### src/rtl/qspi_ram_responder_if.sv
// qspi_ram_responder_if: quad-SPI pin bundle between the initiator (master) and the RAM responder (slave).
interface qspi_ram_responder_if;
  logic       spi_clk_in;
  logic       spi_select_n;
  logic [3:0] spi_data_in;
  logic [3:0] spi_data_out;
  logic [3:0] spi_data_oe;
  modport master (output spi_clk_in, spi_select_n, spi_data_in, input spi_data_out, spi_data_oe);
  modport slave (input spi_clk_in, spi_select_n, spi_data_in, output spi_data_out, spi_data_oe);
endinterface

### src/rtl/qspi_ram_responder.sv
// qspi_ram_responder: oversampled quad-SPI PSRAM stand-in serving 0xEB reads / 0x38 writes from a byte array.
// Defining QSPI_RESP_STATUS_EN adds the saturating wr_count port and the 0x05 status-read command.
module qspi_ram_responder #(
  parameter int ADDR_BITS    = 7,
  parameter int DUMMY_CYCLES = 6
) (
  input  logic                  clk,
  input  logic                  rst_n,
  qspi_ram_responder_if.slave   spi,
  output logic                  busy
`ifdef QSPI_RESP_STATUS_EN
  , output logic [7:0]          wr_count
`endif
);
  typedef enum logic [2:0] {IDLE, CMD, ADDR, DUMMY, RDATA, WDATA, IGNORE} state_t;
  state_t                state;
  logic [5:0]            s1, s2;
  logic                  clk_q, sel_q, ph, wr;
  logic [7:0]            cnt;
  logic [3:0]            hold;
  logic [ADDR_BITS-1:0]  addr;
  logic [7:0]            mem [2**ADDR_BITS];
  logic                  clk_s, sel_s, qual, rise, fall, we;
  logic [3:0]            nib;
  logic [7:0]            rd_byte;
`ifdef QSPI_RESP_STATUS_EN
  logic                  stat;
  assign rd_byte = stat ? wr_count : mem[addr];
`else
  assign rd_byte = mem[addr];
`endif
  assign clk_s = s2[5];
  assign sel_s = s2[4];
  assign nib   = s2[3:0];
  assign qual  = ~sel_s & ~sel_q;
  assign rise  = qual & clk_s & ~clk_q;
  assign fall  = qual & ~clk_s & clk_q;
  assign we    = (state == WDATA) && rise && ph;
  // Select syncs reset low so a select already held low at release never looks like a fall.
  always_ff @(posedge clk or negedge rst_n)
    if (!rst_n) begin
      s1    <= '0;
      s2    <= '0;
      clk_q <= 1'b0;
      sel_q <= 1'b0;
    end else begin
      s1    <= {spi.spi_clk_in, spi.spi_select_n, spi.spi_data_in};
      s2    <= s1;
      clk_q <= s2[5];
      sel_q <= s2[4];
    end
  always_ff @(posedge clk)
    if (we) mem[addr] <= {hold, nib};
  always_ff @(posedge clk or negedge rst_n)
    if (!rst_n) begin
      state            <= IDLE;
      cnt              <= '0;
      hold             <= '0;
      addr             <= '0;
      ph               <= 1'b0;
      wr               <= 1'b0;
      busy             <= 1'b0;
      spi.spi_data_out <= '0;
      spi.spi_data_oe  <= '0;
`ifdef QSPI_RESP_STATUS_EN
      stat             <= 1'b0;
      wr_count         <= '0;
`endif
    end else begin
      busy <= ~sel_s;
      if (sel_s) begin
        state           <= IDLE;
        spi.spi_data_oe <= '0;
      end else case (state)
        IDLE: if (sel_q) begin
          state <= CMD;
          ph    <= 1'b0;
`ifdef QSPI_RESP_STATUS_EN
          stat  <= 1'b0;
`endif
        end
        CMD: if (rise) begin
          hold <= nib;
          ph   <= 1'b1;
          if (ph) begin
            if ({hold, nib} == 8'hEB || {hold, nib} == 8'h38) begin
              state <= ADDR;
              wr    <= ({hold, nib} == 8'h38);
              cnt   <= '0;
            end
`ifdef QSPI_RESP_STATUS_EN
            else if ({hold, nib} == 8'h05) begin
              state <= RDATA;
              stat  <= 1'b1;
              ph    <= 1'b0;
            end
`endif
            else state <= IGNORE;
          end
        end
        ADDR: if (rise) begin
          addr <= ADDR_BITS'({addr, nib});
          cnt  <= cnt + 8'd1;
          if (cnt == 8'd5) begin
            ph    <= 1'b0;
            cnt   <= '0;
            state <= wr ? WDATA : (DUMMY_CYCLES == 0 ? RDATA : DUMMY);
          end
        end
        DUMMY: if (rise) begin
          cnt <= cnt + 8'd1;
          if (cnt == 8'(DUMMY_CYCLES - 1)) state <= RDATA;
        end
        RDATA: if (fall) begin
          spi.spi_data_oe  <= 4'hF;
          spi.spi_data_out <= ph ? rd_byte[3:0] : rd_byte[7:4];
          ph               <= ~ph;
          if (ph) addr <= addr + 1'b1;
        end
        WDATA: if (rise) begin
          ph <= ~ph;
          if (!ph) hold <= nib;
          else begin
            addr <= addr + 1'b1;
`ifdef QSPI_RESP_STATUS_EN
            if (wr_count != 8'hFF) wr_count <= wr_count + 8'd1;
`endif
          end
        end
        default: ;
      endcase
    end
endmodule

### src/flat_wrapper.sv
// flat-port wrapper written by rule: the top's interface ports become plain ports
module qspi_ram_responder_flat 
#(
  parameter int ADDR_BITS    = 7,
  parameter int DUMMY_CYCLES = 6
)
  (clk, rst_n, busy, spi_spi_clk_in, spi_spi_select_n, spi_spi_data_in, spi_spi_data_out, spi_spi_data_oe);
  qspi_ram_responder_if spi_i ();
  input  logic clk;
  input  logic rst_n;
  output logic busy;
  input wire logic [$bits(spi_i.spi_clk_in)-1:0] spi_spi_clk_in;
  input wire logic [$bits(spi_i.spi_select_n)-1:0] spi_spi_select_n;
  input wire logic [$bits(spi_i.spi_data_in)-1:0] spi_spi_data_in;
  output wire logic [$bits(spi_i.spi_data_out)-1:0] spi_spi_data_out;
  output wire logic [$bits(spi_i.spi_data_oe)-1:0] spi_spi_data_oe;
  assign spi_i.spi_clk_in = spi_spi_clk_in;
  assign spi_i.spi_select_n = spi_spi_select_n;
  assign spi_i.spi_data_in = spi_spi_data_in;
  assign spi_spi_data_out = spi_i.spi_data_out;
  assign spi_spi_data_oe = spi_i.spi_data_oe;
  qspi_ram_responder #(.ADDR_BITS(ADDR_BITS), .DUMMY_CYCLES(DUMMY_CYCLES)) u_core (.clk(clk), .rst_n(rst_n), .spi(spi_i), .busy(busy));
endmodule
### config.mk
export PLATFORM = ihp-sg13g2
export DESIGN_NAME = qspi_ram_responder_flat
export DESIGN_NICKNAME = d
export VERILOG_FILES = /design/src/rtl/qspi_ram_responder_if.sv /design/src/rtl/qspi_ram_responder.sv /design/src/flat_wrapper.sv
export SDC_FILE = /design/constraint.sdc
export NUM_CORES = 1
export LEC_CHECK = 0
export ABC_AREA = 0
export BUFFER_PORTS_ARGS = -buffer_cell sg13g2_buf_2
export CORE_MARGIN = 18
export CORE_UTILIZATION = 45
export DETAILED_ROUTE_END_ITERATION = 10
export GPL_ROUTABILITY_DRIVEN = 0
export PLACE_DENSITY = 0.75
export SYNTH_ARGS = -nofsm -noshare
export SYNTH_HDL_FRONTEND = slang
export SYNTH_SLANG_ARGS = --single-unit
### constraint.sdc
create_clock -name clk -period 1.5 [get_ports clk]
set_clock_uncertainty 0.1 [all_clocks]
set_input_delay 0.3 -clock clk [delete_from_list [all_inputs] [get_ports clk]]
set_output_delay 0.3 -clock clk [all_outputs]
set_load 0.01 [all_outputs]
==> impl_summary.md, run 1 <==
Worst hold path
The startpoint identified for the worst hold timing path is u_core.s1[0]$_DFF_PN0_. The worst hold path was traced through 0 stages. The hold-critical path endpoint is u_core.s2[0]$_DFF_PN0_.

The min-delay analysis places its worst path in the category register to register.

Clock network
The CTS clock-pin slew for the worst setup and hold paths is 30 ps. The number of sinks on the clock net is 1068. The tree is rooted in a sg13g2_buf_16. The clock insertion delay at the later pin of the skew report is 410 ps. TritonCTS built the clock tree. Counting the buffers created by CTS gives 183. The H-tree generated during clock tree synthesis spans 5 levels. The maximum buffer depth of the clock tree is 4.

Worst setup path
In this run the critical register-to-register path is captured at u_core.spi.spi_data_out[0]$_DFFE_PN0P_. The path depth of the worst reg2reg path is 11. The worst endpoint data arrival time is 2220 ps.

STA classifies the critical path startpoint as a register. At the worst endpoint, the required time is 1680 ps. In this run the worst path has a maximum fanout of 8. The start-to-end type of the worst setup path is register to register.

The startpoint identified for the worst register-to-register timing path is u_core.addr[1]$_DFFE_PN0P_. Setup slack on the worst reg-to-reg path comes out at -540 ps. The endpoint kind of the worst setup timing path is a register.

Floorplan
The count of boundary I/O pins is 17. The die width is 488 um. The die outline area is 238000 sq um. The floorplan step defined a core boundary enclosing 203000 sq um.

The placement row count is 119. Across the placement rows, the number of tap cells is 0. Once the floorplan was initialized, standard cells occupied 45.3% of the core. From bottom edge to top edge, the die measures 488 um.

Routing
The detail route stage leaves a number of antenna-violating nets equal to 0. The detailed router finished its first iteration with 2874 violations. The detailed-routing iteration count for the pre-antenna-repair pass is 5. The routed layout has 36808 vias. Summed over all layers, the routed wires come to 225000 um. The wire length per cell after detailed routing is 39.9 um. The per-cell via count in the routed design is 6.51. The post-detailed-route DRC marker count is 0.

Power
VDD sags by at most 23.2 mV. For this design the ratio of total power to cell area is 736 nW/um^2. For this design the static power due to leakage is 6420 nW.

Layout
The number of antenna diodes is 0. The layout cell share with drive strength beyond 1 is 15.9%. The final instance area is 116000 sq um. The library cell used most frequently in the layout, excluding fill and tap cells, is sg13g2_mux2_1. In the layout the commonest cells are sg13g2_mux2_1 (1185), sg13g2_dfrbpq_1 (1062), sg13g2_tiehi (1024). At the end of the flow, the number of nets in the layout was 5655. The sequential cell area is 52300 sq um. The filler cells instantiated in the layout total 9707. The multi-input combinational cells in the finished layout cover a total of 33800 sq um.

The layout overhead on the synthesized area is 26.5%.

Flow run
The number of max-cap violations is 0.

Placed design
The count of buffers from port buffering is 16. In this run the cell area measured after placement is 105000 sq um. The HPWL after detailed placement is 168000 um.

Global route
The overall overflow remaining after global route is 0. Global routing used 12.0% of the available tracks across all layers. The first global-routing pass estimated 320000 um of wire. The initial antenna violation count was 0. Entering global routing, the biggest net connects 17 pins. The via count of the first global-routing pass came to 37357.

Synthesis
After synthesis the netlist holds a flip-flop and latch count of 1068. The total standard cell area after synthesis is 91800 sq um. For this run, the number of Yosys warnings is 1. The netlist uses 39 different library cells. After synthesis, the mean cell area works out to 23.7 sq um. Synthesis produced 3877 cells. In the synthesized netlist the dominant register cell turns out to be sg13g2_dfrbpq_1.

After synthesis, flip-flops and latches occupy 57.0% of the total area.

Status
The flow ran to the end, but the final reports show violations. The checks that failed: max-fanout violations, negative setup slack.

STA
The slew at the pin closest to its max-slew limit is 378 ps. Setup repair after global routing could not meet its margin everywhere. The minimum clock period is 2040 ps.

The worst max-slew margin expressed relative to the limit is 84.9%. The final number of hold-violating endpoints is 0. The final critical path takes up 136% of the cycle. The final-report setup violation count is 1041. The upper clock frequency limit is 490 MHz.

The minimum setup slack in the final design is -541 ps. The tightest hold path in the finished design has a slack of 93.9 ps. The max-fanout violation count is 1.

The count of final max-slew check failures came to 0.
registers in the layout (all words and copies together), names as in the netlist:
| register | flops |
|---|---|
| u_core.mem | 1024 |
| u_core.spi.spi_data_out | 4 |
| u_core.clk_q | 1 |
| u_core.s1 | 6 |
| u_core.addr | 7 |
| u_core.busy | 1 |
| u_core.sel_q | 1 |
| u_core.spi.spi_data_oe | 1 |
| u_core.hold | 4 |
| u_core.state | 3 |
| u_core.cnt | 8 |
| u_core.wr | 1 |
| u_core.s2 | 6 |
| u_core.ph | 1 |
kinds of logic after synthesis:
logic type	synth area share [%]
simple gates	4.74
buf+inv	6.55
flops	57.0
mux	24.6
compound gates	7.15
other cells	0.00790
metal layers:
layer | wire [um] | global-route usage [%] | part of all wire, %
Metal5 | 481 | 0.0427 | 0.21
Metal2 | 107000 | 27.6 | 47
Metal3 | 102000 | 19.7 | 45
Metal4 | 16300 | 1.25 | 7.2
worst max-delay path by stage:
stage | slack, ps | cells after the start | start | to
floorplan | -70 | 12 | u_core.addr[0]$_DFFE_PN0P_ | u_core.spi.spi_data_out[0]$_DFFE_PN0P_
global placement | -710 | 11 | u_core.addr[2]$_DFFE_PN0P_ | u_core.spi.spi_data_out[2]$_DFFE_PN0P_
detailed placement | -750 | 13 | u_core.addr[0]$_DFFE_PN0P_ | u_core.spi.spi_data_out[2]$_DFFE_PN0P_
CTS | -490 | 13 | u_core.addr[0]$_DFFE_PN0P_ | u_core.spi.spi_data_out[0]$_DFFE_PN0P_
global route | -590 | 11 | u_core.addr[2]$_DFFE_PN0P_ | u_core.spi.spi_data_out[0]$_DFFE_PN0P_
finish | -540 | 11 | u_core.addr[1]$_DFFE_PN0P_ | u_core.spi.spi_data_out[0]$_DFFE_PN0P_
worst max-delay path, cell delays in order (launching register included):
cell	delay, ps
sg13g2_dfrbpq_2	210
sg13g2_nor2b_2	120
sg13g2_buf_1	100
sg13g2_buf_1	130
sg13g2_buf_4	150
sg13g2_a22oi_1	120
sg13g2_or2_1	100
sg13g2_nand4_1	170
sg13g2_o21ai_1	250
sg13g2_nor3_1	100
sg13g2_nor4_2	230
sg13g2_a221oi_1	130
area by class of cell:
cell class,count,share of cell area (%)
flip-flops and latches,1068,45.0
clock inverters,1,0.00937
inverters,17,0.0921
clock buffers,189,7.38
multi-input cells,2305,29.1
tie cells,1024,6.40
repair buffers,1048,12.0
stage by stage:
step           util [%]  worst slack, ps  cells  total power, mW  TNS, ps
2_1_floorplan         -            -68.7   4900             48.4    -88.2
3_3_place_gp       51.9             -708   5407             56.5  -240750
3_5_place_dp       51.9             -752   5408             56.6  -258470
4_1_cts            56.7             -485   5625             84.2  -174390
5_1_grt            57.2             -587   5652             87.3  -172080
6_report           57.2             -541   5652             85.5   -94800
where the power goes:
| group | switching (mW) | internal, mW |
|---|---|---|
| Combinational | 11.1 | 7.76 |
| Sequential | 0.248 | 39.0 |
| Clock | 9.03 | 18.3 |
Yosys cell counts (2+ instances only):
master / number / area, sq um
sg13g2_nand4_1: 51 / 555
sg13g2_nand2_2: 2 / 21.8
sg13g2_buf_2: 129 / 1170
sg13g2_o21ai_1: 106 / 962
sg13g2_buf_8: 55 / 1300
sg13g2_or2_1: 15 / 136
sg13g2_nor4_1: 4 / 43.5
sg13g2_and3_2: 3 / 38.1
sg13g2_nand2b_1: 22 / 200
sg13g2_nor2_1: 76 / 552
sg13g2_and3_1: 7 / 88.9
sg13g2_mux2_1: 1187 / 21500
sg13g2_a21o_1: 21 / 267
sg13g2_inv_2: 3 / 21.8
sg13g2_mux4_1: 27 / 1030
sg13g2_nor2b_1: 27 / 245
sg13g2_and2_1: 48 / 435
sg13g2_buf_4: 147 / 2130
sg13g2_a221oi_1: 106 / 1540
sg13g2_nand3b_1: 4 / 50.8
sg13g2_nor2b_2: 5 / 63.5
sg13g2_buf_1: 150 / 1090
sg13g2_a22oi_1: 287 / 3110
sg13g2_nand3_1: 46 / 417
sg13g2_nor4_2: 3 / 65.3
sg13g2_nor3_1: 15 / 136
sg13g2_nor2_2: 3 / 32.7
sg13g2_a21oi_1: 76 / 689
sg13g2_buf_16: 5 / 227
sg13g2_inv_1: 14 / 76.2
sg13g2_and4_1: 7 / 102
sg13g2_nand2_1: 152 / 1100
sg13g2_dfrbpq_1: 1068 / 52300
repair_timing:
action	CTS	global route
pin swaps	21	70
endpoints found under the setup margin	1042	1045
setup buffers	20	30
resized for setup	117	135
endpoints found under the hold margin	9	0
hold buffers	7	0
No activity file was read; power rests on OpenSTA's default activity.
==> run 2, diff against run 1 <==
--- a/config.mk
+++ b/config.mk
@@ -9,9 +9,11 @@
 export BUFFER_PORTS_ARGS = -buffer_cell sg13g2_buf_2
 export CORE_MARGIN = 18
 export CORE_UTILIZATION = 45
+export CTS_CLUSTER_DIAMETER = 120
 export DETAILED_ROUTE_END_ITERATION = 10
 export GPL_ROUTABILITY_DRIVEN = 0
 export PLACE_DENSITY = 0.75
+export REMOVE_ABC_BUFFERS = 1
 export SYNTH_ARGS = -nofsm -noshare
 export SYNTH_HDL_FRONTEND = slang
 export SYNTH_SLANG_ARGS = --single-unit
==> run 2 against run 1 <==
Net effect:
- the flow still finishes with violations (max-fanout violations, negative setup slack)
- total power decreased by 0.25%
- clock power hardly changed
- wire length fell by 0.89%
- combinational power barely moved
- setup slack got worse by 20 ps
- fmax shrank 0.96%
- sequential cell count unchanged
- cell count decreased by 0.67%
- critical path depth up 1
- largest power group unchanged
==> impl_summary.md, run 2 (synthesis results as in run 1) <==
Status
The flow ran to the end, but the final reports show violations. The final reports fail on max-fanout violations, negative setup slack.

Routing
The via count is 36633. In the routed design, unresolved DRC markers number 0. The routed design uses 14700 um of Metal4 wire. Once detail routing completed, the nets flagged for antenna violations numbered 0.

After detailed routing, the number of vias per cell comes to 6.53. The routed length on Metal2 is 107000 um. The uppermost layer routed is Metal5.

In this run, the number of DRC markers left after iteration 0 of detailed routing was 2792. Wire segments on Metal3 add up to 101000 um in the final route. The detailed-routing iteration count for the pre-antenna-repair pass is 5. The wire length per cell after detailed routing is 39.8 um. The final layout contains routed wiring with a total length of 223000 um.

STA
The minimum clock period is 2060 ps. For this run, the top clock speed supported by timing is 485 MHz. The count of final max-slew check failures was 0. The minimum setup slack in the final design is -560 ps. Setup violations remaining at the end of the flow were counted as 1034.

For the final routed database, the setup TNS stands at -169200 ps. After layout, the worst path uses 137% of the clock period. The final number of hold-violating endpoints came to 0. The slew at the pin closest to its max-slew limit is 348 ps. Setup repair after global routing could not meet its margin everywhere. Final hold analysis gives a worst-case slack of 90.7 ps. The max-fanout violation count was 1. In this run the tightest slew margin relative to its limit is 86.1%.

Clock network
TritonCTS built the clock tree. The clock tree synthesis step divided the H-tree into 5 levels. Clock tree synthesis found a total of 1068 sinks.

The CTS clock-pin slew for the worst setup and hold paths is 30 ps. The clock passes through at most 4 buffers. The TritonCTS buffer count is 183.

The clock insertion delay at the later pin of the skew report is 420 ps. Clock tree synthesis selected as its root buffer the cell sg13g2_buf_16.

Placed design
Prior to clock tree synthesis, the placed netlist has a worst setup slack of -909 ps. Input and output buffers added on the ports amount to 16. Detailed placement ended at an HPWL of 169000 um. Counting tap cells, the placed design contains a total of 5395 instances. The placed instance area is 105000 sq um.

Layout
The layout cell share with drive strength beyond 1 is 15.5%. In the final layout, flip-flops and latches occupy 52300 sq um. The largest registers in the layout are u_core.mem x1024, u_core.cnt x8, u_core.addr x7. For this run, the post-layout net count is 5617.

The repair_antennas step left the layout with diodes totalling 0. Fill cells in the final layout number 9743. The flip-flop count of the largest register, all copies and words added is 1024. The top register by number of flip-flops is u_core.mem. The area growth from synthesis to layout is 25.7%. In the layout the commonest cells are sg13g2_mux2_1 (1187), sg13g2_dfrbpq_1 (1063), sg13g2_tiehi (1024). After routing the design area is 115000 sq um. Once layout is complete, the utilization of the core stands at 56.9%.

The multi-input gate area in the final layout is 33700 sq um. The library cell used most frequently in the layout, excluding fill and tap cells, is sg13g2_mux2_1. The post-route non-filler standard cell count is 5614.

Worst setup path
The slowest library cell on the worst path is sg13g2_nand4_1. The signal on the critical path passes through buf_8, buf_16, and2_2, buf_2, buf_8, buf_2, a22oi_1, nand4_1, nand4_1, nand3_1, o21ai_1, a21oi_1. STA classifies the critical path startpoint as a register. Of all nets on the critical path, the largest fanout is 8.

Among cell families on the critical path, the largest total delay comes from simple AND/OR/NAND/NOR gates. The worst endpoint data arrival time is 2250 ps. The instance count on the critical path is 12. The longest individual stage delay on the worst path is 320 ps. STA classifies the critical path endpoint as a register. Together, buffers and inverters on the worst path number 5. At the worst endpoint, the required time is 1690 ps. The path depth of the worst reg2reg path is 12. The start-to-end type of the worst setup path is register to register.

Global route
The initial antenna violation count is 0. The overall overflow remaining after global route is 0. Entering global routing, the biggest net connects 17 pins.

Global routing consumed, over all layers together, 11.9% of the routing resources. The first global-routing pass estimated 318000 um of wire. The via count of the first global-routing pass is 37449.

Floorplan
The flow inserted 0 tap cells. The die outline area is 238000 sq um. The height of the die is 488 um. The floorplan has 119 rows. The count of boundary I/O pins is 17. After floorplanning, the core was sized to cover 203000 sq um. For this configuration, the core starts out at a cell density of 45.3%. The die width is 488 um.

Worst hold path
The worst hold path belongs to the class register to register. The cell depth of the worst hold path is 0.

Power
The reported net switching power is 20.2 mW. In this run switching power makes up 23.7% of total power. Sequential cells account for 46.0% of the total power. The combinational cell fraction of total power is 21.9%.

For this design the ratio of total power to cell area is 738 nW/um^2. The internal portion of the total power is 65.1 mW. For this design the static power due to leakage is 6460 nW.

Of the total power, the clock network draws 32.1%. The maximum resistive drop on vdd is 24.0 mV. The total power draw is 85.3 mW.

Flow run
The number of max-cap violations is 0.
-- run 2: cell types whose count changed in the layout (fill, tap and decap cells not counted), moves of 6 or more --
| cell | previous run | this run |
|---|---|---|
| sg13g2_buf_1 | 459 | 421 |
| sg13g2_buf_16 | 217 | 209 |
| sg13g2_nand2_1 | 105 | 122 |
| sg13g2_buf_4 | 158 | 136 |
| sg13g2_nand2_2 | 49 | 32 |
| sg13g2_buf_8 | 227 | 233 |
| sg13g2_buf_2 | 169 | 194 |
-- run 2: final cells by class --
| cell class | instances | area share [%] |
|---|---|---|
| Clock buffer | 189 | 7.42 |
| Clock inverter | 1 | 0.00943 |
| Inverter | 17 | 0.0880 |
| Multi-Input combinational cell | 2305 | 29.2 |
| Sequential cell | 1068 | 45.3 |
| Tie cell | 1024 | 6.44 |
| Timing Repair Buffer | 1010 | 11.5 |
-- run 2: repair_timing --
action / CTS / global route
setup buffers: 20 / 6
gates resized for setup: 171 / 21
hold buffers: 6 / 0
hold endpoints to repair: 6 / 0
pin swaps: 44 / 21
setup endpoints to repair: 1035 / 1043
-- run 2: worst reg2reg max path: stages (launching register included) --
cell,delay (ps)
sg13g2_dfrbpq_2,230
sg13g2_buf_8,100
sg13g2_buf_16,80
sg13g2_and2_2,140
sg13g2_buf_2,100
sg13g2_buf_8,80
sg13g2_buf_2,160
sg13g2_a22oi_1,140
sg13g2_nand4_1,320
sg13g2_nand4_1,200
sg13g2_nand3_1,120
sg13g2_o21ai_1,120
sg13g2_a21oi_1,50
-- run 2: path summary, 6_finish.rpt --
| path | end | slack [ps] | startpoint |
|---|---|---|---|
| max reg2reg | u_core.spi.spi_data_out[2]$_DFFE_PN0P_ | -560 | u_core.addr[2]$_DFFE_PN0P_ |
| max in group asynchronous | u_core.s1[1]$_DFF_PN0_ | 780 | rst_n |
| min reg2reg | u_core.s2[1]$_DFF_PN0_ | 90 | u_core.s1[1]$_DFF_PN0_ |
| min in group asynchronous | u_core.spi.spi_data_oe[2]$_DFFE_PN0P_ | 140 | rst_n |
| max | u_core.spi.spi_data_out[2]$_DFFE_PN0P_ | -560 | u_core.addr[2]$_DFFE_PN0P_ |
| min | u_core.s2[1]$_DFF_PN0_ | 90 | u_core.s1[1]$_DFF_PN0_ |
-- run 2: power by group through the flow --
| stage | Sequential (mW) | Clock (mW) | Combinational, mW |
|---|---|---|---|
| floorplan | 40.7 | 0 | 4.93 |
| global placement | 39.5 | 0 | 17.0 |
| detailed placement | 39.5 | 0 | 17.1 |
| CTS | 39.2 | 27.3 | 18.0 |
| global route | 39.2 | 28.3 | 19.5 |
| finish | 39.2 | 27.4 | 18.6 |
-- run 2: per-layer routing --
layer   vias up  track usage (%)
Metal1    17472                -
Metal2    17476             27.7
Metal3     1632             19.5
Metal4       53            0.978
Metal5        -           0.0967
